--- config.mk ---
export PLATFORM = asap7
export DESIGN_NAME = halfband_interp_2x
export DESIGN_NICKNAME = d
export VERILOG_FILES = /design/src/rtl/hb_pkg.sv /design/src/rtl/hb_side_mac.sv /design/src/rtl/halfband_interp_2x.sv
export SDC_FILE = /design/constraint.sdc
export NUM_CORES = 1
export LEC_CHECK = 0
export ABC_AREA = 1
export BUFFER_PORTS_ARGS = -buffer_cell BUFx2_ASAP7_75t_R
export CORE_ASPECT_RATIO = 1.2
export CORE_MARGIN = 2.5
export CORE_UTILIZATION = 40
export CORNER = BC
export DETAILED_ROUTE_END_ITERATION = 8
export PLACE_DENSITY = 0.66
export SYNTH_ARGS = -nofsm -noshare
export SYNTH_HDL_FRONTEND = slang
export SYNTH_HIERARCHICAL = 1
export SYNTH_MINIMUM_KEEP_SIZE = 0
export SYNTH_SLANG_ARGS = --single-unit
--- constraint.sdc ---
# times in ps, capacitances in fF
create_clock -name sys_clk -period 710 [get_ports sys_clk]
set_clock_uncertainty 5 [all_clocks]
set_input_delay 142 -clock sys_clk [delete_from_list [all_inputs] [get_ports sys_clk]]
set_output_delay 142 -clock sys_clk [all_outputs]
set_load 3 [all_outputs]
--- src/rtl/hb_pkg.sv ---
// Shared constants for the 2x halfband interpolator: widths, 0s18 coefficients, product slicing.
// Optional macro HBI_ROUND_EN selects round-half-up slicing; the default build truncates (floor).
package hb_pkg;
    localparam int WIDTH  = 18;
    localparam int NTAPS  = 8;
    localparam int NPRE   = NTAPS / 2;
    localparam int PWIDTH = 2 * WIDTH;

    localparam logic signed [WIDTH-1:0] HB_C0  = -18'sd20;
    localparam logic signed [WIDTH-1:0] HB_C1  = 18'sd197;
    localparam logic signed [WIDTH-1:0] HB_C2  = -18'sd981;
    localparam logic signed [WIDTH-1:0] HB_C3  = 18'sd4900;
    localparam logic signed [WIDTH-1:0] HB_CTR = 18'sd8192;

    localparam int PROD_MSB = 34;
    localparam int PROD_LSB = 17;
    localparam logic signed [PWIDTH-1:0] RND_K = 36'sd65536;

    function automatic logic signed [WIDTH-1:0] hb_coef(input int idx);
        case (idx)
            0:       return HB_C0;
            1:       return HB_C1;
            2:       return HB_C2;
            default: return HB_C3;
        endcase
    endfunction

    // Product slice back to 18 bits; the only arithmetic that differs between builds.
    function automatic logic signed [WIDTH-1:0] prod_slice(input logic signed [PWIDTH-1:0] m);
        logic [PWIDTH-1:0] r;
`ifdef HBI_ROUND_EN
        r = m + RND_K;
`else
        r = m;
`endif
        return r[PROD_MSB:PROD_LSB];
    endfunction
endpackage

--- src/rtl/hb_side_mac.sv ---
// Side-tap phase of the halfband interpolator: symmetric pre-add, multiply, two-level sum tree.
// Three registered stages from the delay line to s3; no strobes are needed because the line is static between shifts.
module hb_side_mac
    import hb_pkg::*;
(
    input  logic                   clk,
    input  logic                   reset,
    input  logic [NTAPS*WIDTH-1:0] taps,
    output logic [WIDTH-1:0]       s3
);
    logic signed [WIDTH-1:0]  p  [NPRE];
    logic signed [PWIDTH-1:0] m  [NPRE];
    logic signed [WIDTH-1:0]  s2 [NPRE/2];

    always_comb begin
        for (int i = 0; i < NPRE; i++) begin
            m[i] = PWIDTH'(p[i]) * PWIDTH'(hb_coef(i));
        end
    end

    always_ff @(posedge clk) begin
        if (reset) begin
            for (int i = 0; i < NPRE; i++) p[i] <= '0;
            for (int j = 0; j < NPRE/2; j++) s2[j] <= '0;
            s3 <= '0;
        end else begin
            for (int i = 0; i < NPRE; i++) begin
                p[i] <= $signed(taps[i*WIDTH +: WIDTH]) + $signed(taps[(NTAPS-1-i)*WIDTH +: WIDTH]);
            end
            for (int j = 0; j < NPRE/2; j++) begin
                s2[j] <= prod_slice(m[2*j]) + prod_slice(m[2*j+1]);
            end
            s3 <= s2[0] + s2[1];
        end
    end
endmodule

--- src/rtl/halfband_interp_2x.sv ---
// 2x polyphase halfband interpolator: on-grid outputs from the side-tap MAC, mid outputs from the centre tap.
// Build option HBI_ROUND_EN (see hb_pkg) switches product slicing from truncation to round-half-up.
module halfband_interp_2x
    import hb_pkg::*;
(
    input  logic        sys_clk,
    input  logic        reset,
    input  logic        sam_clk_en,
    input  logic        sys_clk2_en,
    input  logic [17:0] x_in,
    output logic [17:0] y,
    output logic        y_valid,
    output logic        phase
);
    logic signed [WIDTH-1:0]  x [NTAPS];
    logic [NTAPS*WIDTH-1:0]   taps;
    logic [WIDTH-1:0]         s3;
    logic signed [WIDTH-1:0]  cs;
    logic signed [PWIDTH-1:0] cm;

    always_comb begin
        taps = '0;
        for (int i = 0; i < NTAPS; i++) taps[i*WIDTH +: WIDTH] = x[i];
    end

    assign cm = PWIDTH'(x[NTAPS/2]) * PWIDTH'(HB_CTR);

    hb_side_mac u_side_mac (
        .clk   (sys_clk),
        .reset (reset),
        .taps  (taps),
        .s3    (s3)
    );

    // Samples enter halved (2s16) so the pre-adds cannot overflow; the output shift restores the gain.
    always_ff @(posedge sys_clk) begin
        if (reset) begin
            for (int i = 0; i < NTAPS; i++) x[i] <= '0;
            cs      <= '0;
            y       <= '0;
            y_valid <= 1'b0;
            phase   <= 1'b0;
        end else begin
            if (sam_clk_en) begin
                x[0] <= {x_in[17], x_in[17:1]};
                for (int i = 1; i < NTAPS; i++) x[i] <= x[i-1];
            end
            cs      <= prod_slice(cm);
            y_valid <= sys_clk2_en;
            if (sys_clk2_en) begin
                if (sam_clk_en) begin
                    y     <= s3 <<< 1;
                    phase <= 1'b0;
                end else begin
                    y     <= cs <<< 1;
                    phase <= 1'b1;
                end
            end
        end
    end
endmodule

== Word level (Yosys, flattened, before mapping) ==
Memories as Yosys holds them, arrays and structs flattened.
Index checks and enable logic that the tools add are counted.
Storage, ports and cells
  memories: 3
  output and inout port bits: 20
  RAM bits: 252
  bits in read-only memories: 0
  bits in registers: 51
  word-level logic and storage cells: 55
  latch bits: 0
  bits of input ports: 22
Memories
  x: words 8, bits a word 18, read ports 8, clocked after memory_dff 0, wr ports 8, RTL line halfband_interp_2x.sv:15  | logic signed [WIDTH-1:0] x [NTAPS];
  u_side_mac.p: words 4, bits a word 18, read ports 4, clocked after memory_dff 0, wr ports 4, RTL line hb_side_mac.sv:11  | logic signed [WIDTH-1:0] p [NPRE];
  u_side_mac.s2: words 2, bits a word 18, read ports 2, clocked after memory_dff 0, wr ports 2, RTL line hb_side_mac.sv:13  | logic signed [WIDTH-1:0] s2 [NPRE/2];
Cells by class
  $lt $le $gt $ge: 0
  $mul: 4
  equality and inequality tests: 0
  shift operators: 0
  reductions and logical operators: 0
  div/mod/pow operators: 0
  multiplexer cells: 22
  add/subtract/negate cells: 7
  bitwise gates (word level): 14
Operators with widths (number)
  $mux W18: 15
  $add A18 B18 Y18: 6
  $mul A18 B12 Y30 const B: 1
  $mul A18 B11 Y29 const B: 1
  $mul A18 B9 Y27 const B: 1
  $mul A18 B4 Y22 const B: 1
  $add A17 B17 Y17: 1
  $or A1 B1 Y1: 14
  $mux W1: 7

== Depth between registers and ports, before layout ==
Gate-level depths: netlist (run 1).
  depth after elaboration: 4
  gate-level depth with buffers: 31

== Cells and area by module ==
The synthesis (run 1) kept the hierarchy.
Modules (own cells, without submodules)
  hb_side_mac: cells each 2204, instances 1, sequential area each 32.951 um^2, area an instance 253.517 um^2
  halfband_interp_2x: cells each 604, instances 1, sequential area each 48.989 um^2, area an instance 89.346 um^2

== Worst setup path before layout (run 1) ==
OpenSTA, ideal clock, no wires.
  path kind: reg-to-reg
  start: memory x[0][0]
  end: memory u_side_mac.p[0][17]
  setup time: 15.1 ps
  arrival: 529.2 ps
  setup slack: 160.7 ps
  cell stages (with the launch flop): 32
  buffers on the path: 0
  path through: DFFHQNx1 > INVx1 > AND2x2 > FAx1 > INVx1 > FAx1 > INVx1 > FAx1 > INVx1 > FAx1 > INVx1 > FAx1 > INVx1 > FAx1 > INVx1 > FAx1 > INVx1 > FAx1 > AO21x1 > OA211x2 > NOR2x1 > FAx1 > INVx1 > FAx1 > INVx1 > OA21x2 > AO22x1 > FAx1 > FAx1 > XOR2x2 > AOI21x1 > OA21x2
RTL lines (RTL line)
  start: declaration: halfband_interp_2x.sv:15
  end: declaration: hb_side_mac.sv:11

==> results of run 1 <==
## cell type report
cell class | count | area (um^2) | area share, %
tie cells | 1 | 0.0437 | 0.0124
clock buffers | 22 | 6.27 | 1.78
flip-flops and latches | 280 | 81.6 | 23.1
inverters | 568 | 25.1 | 7.11
clock inverters | 7 | 1.85 | 0.525
well taps | 293 | 8.54 | 2.42
repair buffers | 50 | 3.99 | 1.13
multi-input cells | 1846 | 225 | 63.9
## worst max-delay path by stage
stage / start / end / slack, ps / cells past startpoint
CTS: u_side_mac/p[2][1] / u_side_mac/s2[0][30] / 119 / 26
global route: u_side_mac/p[3][6] / u_side_mac/s2[0][30] / 88 / 23
detailed placement: u_side_mac/p[2][1] / u_side_mac/s2[0][30] / 114 / 26
finish: u_side_mac/p[2][1] / u_side_mac/s2[0][30] / 120 / 26
floorplan: x[0][0] / u_side_mac/p[0][17] / 161 / 31
global placement: u_side_mac/p[2][1] / u_side_mac/s2[0][30] / 119 / 26
## flip-flops by register name, indices dropped and copies added (netlist names)
| register | count |
|---|---|
| y_valid | 1 |
| y | 17 |
| x | 136 |
| cs | 13 |
| u_side_mac/s3 | 17 |
| u_side_mac/p | 72 |
| u_side_mac/s2 | 23 |
| phase | 1 |
## power groups by stage
stage / Clock, mW / Sequential (mW) / Combinational (mW)
6_report: 0.496 / 0.705 / 0.604
5_1_grt: 0.519 / 0.708 / 0.635
4_1_cts: 0.502 / 0.707 / 0.609
3_5_place_dp: 0 / 0.727 / 0.608
3_3_place_gp: 0 / 0.727 / 0.606
2_1_floorplan: 0 / 0.714 / 0.567
## through the flow
| step | cells | cell area, um^2 | hold slack, ps | setup WS, ps | util (%) |
|---|---|---|---|---|---|
| after global routing | 3067 | 353 | 30.6 | 88.4 | 42.0 |
| after global placement | 3038 | 345 | 29.0 | 119 | 41.0 |
| after detailed placement | 3038 | 345 | 29.4 | 114 | 41.0 |
| final | 3067 | 353 | 29.3 | 120 | 42.0 |
| after floorplan | 2804 | 342 | 28.4 | 161 | - |
| after CTS | 3067 | 353 | 28.8 | 119 | 42.0 |
## critical path, stage by stage (launching register included)
cell	delay [ps]
DFFHQNx1	57
INVx1	28
FAx1	46
INVx1	16
XOR2x2	30
FAx1	29
INVx1	13
FAx1	50
XOR2x2	36
NAND2x1	7
INVx1	8
AND3x1	22
AOI21x1	11
OAI21x1	12
AOI21x1	15
AND2x2	25
NOR2x1	12
INVx1	12
FAx1	25
AOI21x1	17
NAND2x1	12
NAND2x1	12
AOI21x1	22
OAI21x1	17
AOI21x1	16
OAI21x1	12
NOR2x2	10
## per-layer routing
| metal | GRT usage [%] | vias to the layer above |
|---|---|---|
| M7 | 0 | - |
| M6 | 0 | 0 |
| M5 | 0.492 | 0 |
| M4 | 0.922 | 41 |
| M3 | 13.0 | 463 |
| M2 | 13.6 | 11112 |
| M1 | - | 8222 |
==> metrics, run 1 <==
fin crit period=590 ps; Remaining DRCs=0; floorplan row count=117; M3 wire length=2.96 mm; PD cells=5120 mW/mm^2; fin crit share=83.1%; Num CTS Buffers=17; Post-Syn Area=342 um^2; share of cells above drive strength 1=23.6%; max layer used=M5; Fin Setup TNS=0 ps; wire length per cell=1.82 um; number of nets in the layout=2963; CTS clock-pin slew for the worst setup and hold paths=15 ps; critical path launch point type=register; Worst Path Max Fanout=6; final setup violation count=0; post-synthesis cell count=2804; final slew viol count=0; total of max-cap violations=0; M2 WL=2.32 mm; Least-Margin Pin Slew=241 ps; routability cong.=0.569; initial core utilization=40.7%; Filler Cells Inserted=4195; post-route ant nets=0; post-synthesis net count=3003; critical setup path kind=reg -> reg; Min-Delay Startpoint=x[0][136]; hold path cells=1; crit path DAT=645 ps; Leakage Power=235 nW; Area growth syn-to-layout=3.13%; initial DRC count=415; later-pin clock latency in the skew report=69 ps; Ys Warns=33; Clock Path Buffers=3; type of the worst min-delay path=reg -> reg; Crit. End Element=register; CTS tree=done; diode count=0; I/O Buffers=39; total congestion overflow=0; post-CTS setup buffer count=0; Logic pwr share=33.5%; Design Power=1.81 mW; Switching Share=34.0%; WL final=5.57 mm; Die Area=0.00117 mm^2; DR pass1 iterations=4; pin count of the biggest net entering global routing=69; Clock Root Buffer=BUFx8; via count=19838; Horiz. Die Dim=31.7 um; Switch Pwr=615 uW; first-pass GRT wire length=9.30 mm; Boundary Pins=42; Clock Power Share=27.5%; commonest non-fill, non-tap cell in the layout=INVx1; worst reg2reg startpoint=u_side_mac/p[2][1]; status=complete, no violations; Sink Count=280; Rel. slew slack=24.7%; Final HPWL DP=4.76 mm; sequential share of power=39.1%; Hold Violations, Final=0; Achievable Freq=1700 MHz; # resized after CTS=0; M4 Routed Length=240 um; slack of the worst reg-to-reg path=120 ps; Max VDD drop=0.00278 V; via/cell ratio=6.47; Placeable Area=841 um^2; vias in the first global route=19132; # hold bufs at CTS=0; Min-Delay Endpoint=x[0][136]; P_int=1.19 mW; H-tree depth=1; Total GRT Usage=5.86%; R2R Path End=u_side_mac/s2[0][30]; Syn Area/Cell=0.122 um^2; commonest cells after routing, fill and taps aside=558 x INVx1, 293 x NOR2x1, 280 x DFFHQNx1; required time of the worst setup path=765 ps; RSZ-0062 raised after global routing=no; die height=37.0 um; worst r2r path cells=26
(Power assumes the default switching activity.)
==> inputs of run 2 (changes only) <==
Clock period 710 ps to 610 ps, I/O delays scaled along.
==> run 2 against run 1 <==
Cell count up 0.62%. Sequential share of layout area shrank 0.061 points. Clock power up 11%. Core utilization up 0.11 points. Routed wire length is 1.8% higher. Maximum frequency increased by 3.0%. Hold slack got worse by 0.12 ps. Global-route usage increased by 0.060 points. Design area increased by 0.26%. Die area unchanged. Critical path depth up 5. Flip-flop and latch count stayed put. Largest cell class unchanged.
==> metrics, run 2 (synthesized netlist as in run 1, its figures left out) <==
Crit-path slowest cell=DFFHQNx1; Boundary Pins=42 (unchanged); Least-Margin Pin Slew=199 ps (-41.8 ps); sequential share of power=39.5% (+0.4 points); Final HPWL DP=4.78 mm (+0.51%); status=complete, no violations; end point of the critical path=u_side_mac/p[0][17]; Num CTS Buffers=17 (unchanged); Switch Pwr=705 uW (+15%); Crit. End Element=register; I/O Buffers=39 (unchanged); Logic pwr share=33.9% (+0.4 points); worst reg2reg startpoint=x[0][0]; Buf+Inv Stages, Crit Path=10 (+5); worst r2r path cells=31 (+19%); Clock Path Buffers=3 (unchanged); number of flip-flops in the largest register=136 (unchanged); critical path launch point type=register; Clock Root Buffer=BUFx8; Die Area=0.00117 mm^2 (unchanged); Min Hold Slack=29.2 ps (-0.124 ps); PD cells=5870 mW/mm^2 (+15%); Sink Count=280 (unchanged); DR pass1 iterations=6 (+2); Stages on worst setup path=31 (+19%); pin count of the biggest net entering global routing=86 (+25%); DP Cell Count=3054 (+0.53%); wire length per cell=1.84 um (+1.1%); Horiz. Die Dim=31.7 um (unchanged); Design Power=2.08 mW (+15%); R2R Path End=u_side_mac/p[0][17]; Remaining DRCs=0 (unchanged); register with the most flip-flops=x; # hold bufs at CTS=0 (unchanged); required time of the worst setup path=663 ps (-102 ps); Switching Share=33.9% (-0.092 points); Achievable Freq=1750 MHz (+3.0%); final setup margin=37.5 ps (-82.8 ps); Clock Power Share=26.6% (-0.9 points); WL final=5.67 mm (+1.8%); Fin Setup TNS=0 ps (unchanged); Placeable Area=841 um^2 (unchanged); CTS tree=done; Leakage Power=237 nW (+0.89%); commonest cells after routing, fill and taps aside=558 x INVx1, 293 x NOR2x1, 280 x DFFHQNx1; largest registers=x x136, u_side_mac/p x72, u_side_mac/s2 x23; commonest non-fill, non-tap cell in the layout=INVx1; first-pass GRT wire length=9.36 mm (+0.62%); later-pin clock latency in the skew report=68 ps (about the same); final slew viol count=0 (unchanged); Post-Layout Cell Count=3086 (+0.62%); total congestion overflow=0 (unchanged); via count=19928 (+0.45%); M3 GRT Util=13.0% (+0.060 points); diode count=0 (unchanged); via/cell ratio=6.46 (-0.16%); hold path cells=1 (unchanged); H-tree depth=1 (unchanged); Hold Violations, Final=0 (unchanged); Worst Path Max Fanout=3 (-3); Max VDD drop=0.00465 V (+67%); fin crit period=573 ps (-17.2 ps); initial core utilization=40.7% (unchanged); initial DRC count=472 (+14%); share of cells above drive strength 1=24.2% (+0.52 points); vias in the first global route=19234 (+0.53%); number of nets in the layout=2981 (+0.61%); routability cong.=0.590 (+3.6%); GR Layer Usage M4=0.873% (-0.049 points); Rel. slew slack=37.7% (+13 points); die height=37.0 um (unchanged); slack of the worst reg-to-reg path=37 ps (-83 ps); crit path DAT=625 ps (-19 ps); post-route ant nets=0 (unchanged); P_int=1.37 mW (+15%); crit path launch=x[0][0]; final setup violation count=0 (unchanged); type of the worst min-delay path=reg -> reg; fin crit share=93.9% (+11 points); pre-CTS setup slack=23.2 ps (-91.0 ps); CP peak stage delay=47 ps (-10 ps); total of max-cap violations=0 (unchanged); Top delay family on crit path=adder cells; Total GRT Usage=5.92% (+0.060 points); Top Usage Layer GRT=M2; CTS clock-pin slew for the worst setup and hold paths=15 ps (about the same); floorplan row count=117 (unchanged); Area growth syn-to-layout=3.40%; M2 Track Usage GR=13.8% (+0.18 points); RSZ-0062 raised after global routing=no; Filler Cells Inserted=4282 (+2.1%); most used cell, CP=FAx1; critical setup path kind=reg -> reg
==> run 2: changes by cell type in the layout (fill, tap and decap cells not counted), sizes merged <==
cell / before / now
CKINVDC: 4 / 3
INV: 571 / 570
BUF: 72 / 93
==> run 2: power by group through the flow <==
stage / Combinational [mW] / Clock (mW) / Sequential (mW)
2_1_floorplan: 0.659 / 0 / 0.831
3_3_place_gp: 0.705 / 0 / 0.845
3_5_place_dp: 0.709 / 0 / 0.845
4_1_cts: 0.710 / 0.558 / 0.823
5_1_grt: 0.740 / 0.578 / 0.823
6_report: 0.705 / 0.552 / 0.820
==> run 2: worst register-to-register path, delay by kind of cell, from the launching register on <==
kind / cells / stage delay (ps)
xor+xnor: 1 / 24
fa+ha+maj: 12 / 224
buf+inv: 10 / 124
compound gates: 6 / 108
simple gates: 2 / 30
flops: 1 / 47
==> run 2: metal layers <==
layer	vias up	part of all wire, %	wire length [um]
M5	0	1.3	72
M7	-	0	0
M6	0	0	0
M4	52	4.4	250
M3	452	53	3010
M1	8259	-	-
M2	11165	41	2340
==> run 2: layout make-up <==
class                   count  area (um^2)  area share, %
clock buffers              25         6.25           1.77
clock inverters             5         1.22          0.346
inverters                 568         25.1           7.09
multi-input cells        1846          225           63.7
flip-flops and latches    280         81.6           23.1
well taps                 293         8.54           2.41
tie cells                   1       0.0437         0.0124
repair buffers             68         5.57           1.57
==> run 2: metrics by stage <==
stage               utilization [%]  area (um^2)
global placement               41.2          346
global route                   42.1          354
floorplan                         -          342
CTS                            42.1          354
detailed placement             41.2          346
finish                         42.1          354
==> run 2: how the worst min path moves through the flow <==
| stage | slack [ps] | endpoint | start |
|---|---|---|---|
| 2_1_floorplan | 28 | x[0][126] | x[0][126] |
| 3_3_place_gp | 29 | x[0][128] | x[0][128] |
| 3_5_place_dp | 29 | x[0][127] | x[0][127] |
| 4_1_cts | 30 | x[0][134] | x[0][134] |
| 5_1_grt | 29 | x[0][84] | x[0][66] |
| 6_report | 29 | x[0][129] | x[0][129] |
==> run 2: timing repair <==
item / CTS / global route
endpoints found under the setup margin: 0 / 1
gates resized for setup: 0 / 0
setup buffers: 0 / 2
==> inputs of run 3 (changes only) <==
Settings changed: GPL_TIMING_DRIVEN set to 0.
==> run 3 against run 2 <==
Sequential power is 0.9% lower. Via count grew 2.2%. Global-route usage rose by 0.45 points. Design area is 2.0% higher. Critical endpoint is now u_side_mac/s2[0][30]. Count of clock-buffer cells in the layout decreased by 2. Non-clock buffer count increased by 80. Hold slack improved by 0.46 ps. Flip-flop and latch count did not move. Clock power is essentially flat. Power is 0.46% higher. Cell count up 2.6%.
==> metrics, run 3 (synthesized netlist as in run 1, its figures left out) <==
status=complete, no violations; Placeable Area=841 um^2 (unchanged); total congestion overflow=0 (unchanged); Worst Path Max Fanout=6 (+3); Buf+Inv Stages, Crit Path=2 (-8); Leakage Power=245 nW (+3.6%); fin crit period=585 ps (+12.8 ps); critical setup path kind=reg -> reg; Boundary Pins=42 (unchanged); initial DRC count=357 (-24%); Multi-input gate area=225 um^2 (about the same); via count=20360 (+2.2%); CTS clock-pin slew for the worst setup and hold paths=13 ps (-2 ps); routability cong.=0.561 (-4.9%); fin crit share=95.9% (+2.1 points); Hold Violations, Final=0 (unchanged); Total GRT Usage=6.37% (+0.45 points); CP peak stage delay=81 ps (+34 ps); die height=37.0 um (unchanged); Rel. slew slack=65.7% (+28 points); register area=81.6 um^2 (unchanged); first-pass GRT wire length=9.83 mm (+5.0%); RSZ-0062 raised after global routing=no; sequential share of power=38.9% (-0.6 points); Fin Setup TNS=0 ps (unchanged); crit path DAT=637 ps (+12 ps); Max VDD drop=0.00455 V (-2.2%); Area growth syn-to-layout=5.52%; critical path launch point type=register; hold path cells=1 (unchanged); commonest cells after routing, fill and taps aside=558 x INVx1, 293 x NOR2x1, 280 x DFFHQNx1; type of the worst min-delay path=reg -> reg; final slew viol count=0 (unchanged); register with the most flip-flops=x; H-tree depth=1 (unchanged); Top Usage Layer GRT=M3; required time of the worst setup path=662 ps (about the same); Filler Cells Inserted=4279 (-0.070%); Horiz. Die Dim=31.7 um (unchanged); # hold bufs at CTS=0 (unchanged); Least-Margin Pin Slew=110 ps (-89.6 ps); Final HPWL DP=5.33 mm (+11%); total of max-cap violations=0 (unchanged); worst reg2reg startpoint=u_side_mac/p[3][6]; DP Cell Count=3134 (+2.6%); share of cells above drive strength 1=26.3% (+2.1 points); number of flip-flops in the largest register=136 (unchanged); post-route ant nets=0 (unchanged); largest registers=x x136, u_side_mac/p x72, u_side_mac/s2 x23; P_int=1.37 mW (+0.16%); wire length per cell=1.94 um (+5.5%); via/cell ratio=6.43 (-0.41%); Top delay family on crit path=adder cells; GR Layer Usage M4=1.25% (+0.38 points); diode count=0 (unchanged); I/O Buffers=37 (-5.1%); R2R Path End=u_side_mac/s2[0][30]; Num CTS Buffers=17 (unchanged); post-route design area=361 um^2 (+2.0%); pin count of the biggest net entering global routing=25 (-71%); worst r2r path cells=24 (-23%); Min-Delay Startpoint=x[0][135]; final setup violation count=0 (unchanged); initial core utilization=40.7% (unchanged); CTS tree=done; slack of the worst reg-to-reg path=25 ps (-13 ps); Achievable Freq=1710 MHz (-2.2%); DR pass1 iterations=4 (-2); Post-Layout Cell Count=3166 (+2.6%); Switching Share=34.1% (+0.20 points); Remaining DRCs=0 (unchanged); Clock Root Buffer=BUFx8; Logic pwr share=34.8% (+0.9 points); Clock Power Share=26.3% (-0.3 points); WL final=6.14 mm (+8.2%); Sink Count=280 (unchanged); M2 Track Usage GR=14.0% (+0.18 points); commonest non-fill, non-tap cell in the layout=INVx1; Min-Delay Endpoint=x[0][135]; most used cell, CP=AOI21x1; Crit. End Element=register; Clock Path Buffers=3 (unchanged); Design Power=2.09 mW (+0.46%); Die Area=0.00117 mm^2 (unchanged); later-pin clock latency in the skew report=70 ps (+3 ps); vias in the first global route=19293 (+0.31%); Switch Pwr=712 uW (+1.0%); worst-path cell chain=BUFx2, INVx1, XOR2x2, XNOR2x2, FAx1, FAx1, NOR2x1, AND3x1, NAND2x1, AOI21x1, AOI21x1, OAI21x1, AO21x1, XNOR2x2, NOR2x1, FAx1, AOI21x1, NAND2x1, NAND2x1, AOI21x1, OAI21x1, AOI21x1, AND2x4, NOR2x2; Post-DP Area=353 um^2 (+2.1%); M3 GRT Util=14.5% (+1.5 points); floorplan row count=117 (unchanged); number of nets in the layout=3061 (+2.7%); PD cells=5780 mW/mm^2 (-1.5%); Crit-path slowest cell=FAx1
run 3: metrics by stage:
stage	utilization (%)	worst slack (ps)	hold slack [ps]
global placement	42.0	25.0	29.2
finish	42.9	24.7	29.7
floorplan	-	60.7	28.4
detailed placement	42.0	25.2	29.3
CTS	42.9	23.7	28.9
global route	42.9	0.378	30.5
run 3: worst register-to-register path, delay by kind of cell (launching register included):
kind	cells	stage delay, ps
and+or+nand+nor	8	103
AOI/OAI and AO/OA	8	133
adders and majority gates	3	161
DFF	1	34
buffers and inverters	2	47
xor gates and xnor gates	3	91
run 3: per-layer routing:
metal  wire (um)  part of all wire, %
M2          2380                   39
M7             0                    0
M3          3370                   55
M5            76                  1.2
M4           315                  5.1
M6             0                    0
run 3: repair_timing:
action	in CTS	in global routing
gates resized for setup	0	1
setup buffers	0	2
endpoints found under the setup margin	0	1
run 3: worst max-delay path by stage:
stage | slack [ps] | cells after the start | start | to
floorplan | 61 | 31 | x[0][0] | u_side_mac/p[0][17]
global placement | 25 | 24 | u_side_mac/p[3][8] | u_side_mac/s2[0][30]
detailed placement | 25 | 24 | u_side_mac/p[3][6] | u_side_mac/s2[0][30]
CTS | 24 | 24 | u_side_mac/p[3][6] | u_side_mac/s2[0][30]
global route | 0.4 | 24 | u_side_mac/p[3][6] | u_side_mac/s2[0][30]
finish | 25 | 24 | u_side_mac/p[3][6] | u_side_mac/s2[0][30]
run 3: power by group through the flow:
stage	Clock [mW]	Sequential, mW	Combinational [mW]
floorplan	0	0.831	0.659
detailed placement	0	0.837	0.730
global route	0.574	0.815	0.761
finish	0.549	0.813	0.725
global placement	0	0.836	0.725
CTS	0.556	0.814	0.730
run 3: cell type report:
| type | count | area share [%] |
|---|---|---|
| well taps | 293 | 2.37 |
| clock inverters | 7 | 0.384 |
| tie cells | 1 | 0.0121 |
| inverters | 568 | 6.95 |
| plain buffers | 109 | 2.77 |
| multi-input cells | 1846 | 62.4 |
| flip-flops and latches | 280 | 22.6 |
| clock buffers | 23 | 1.68 |
| repair buffers | 39 | 0.795 |
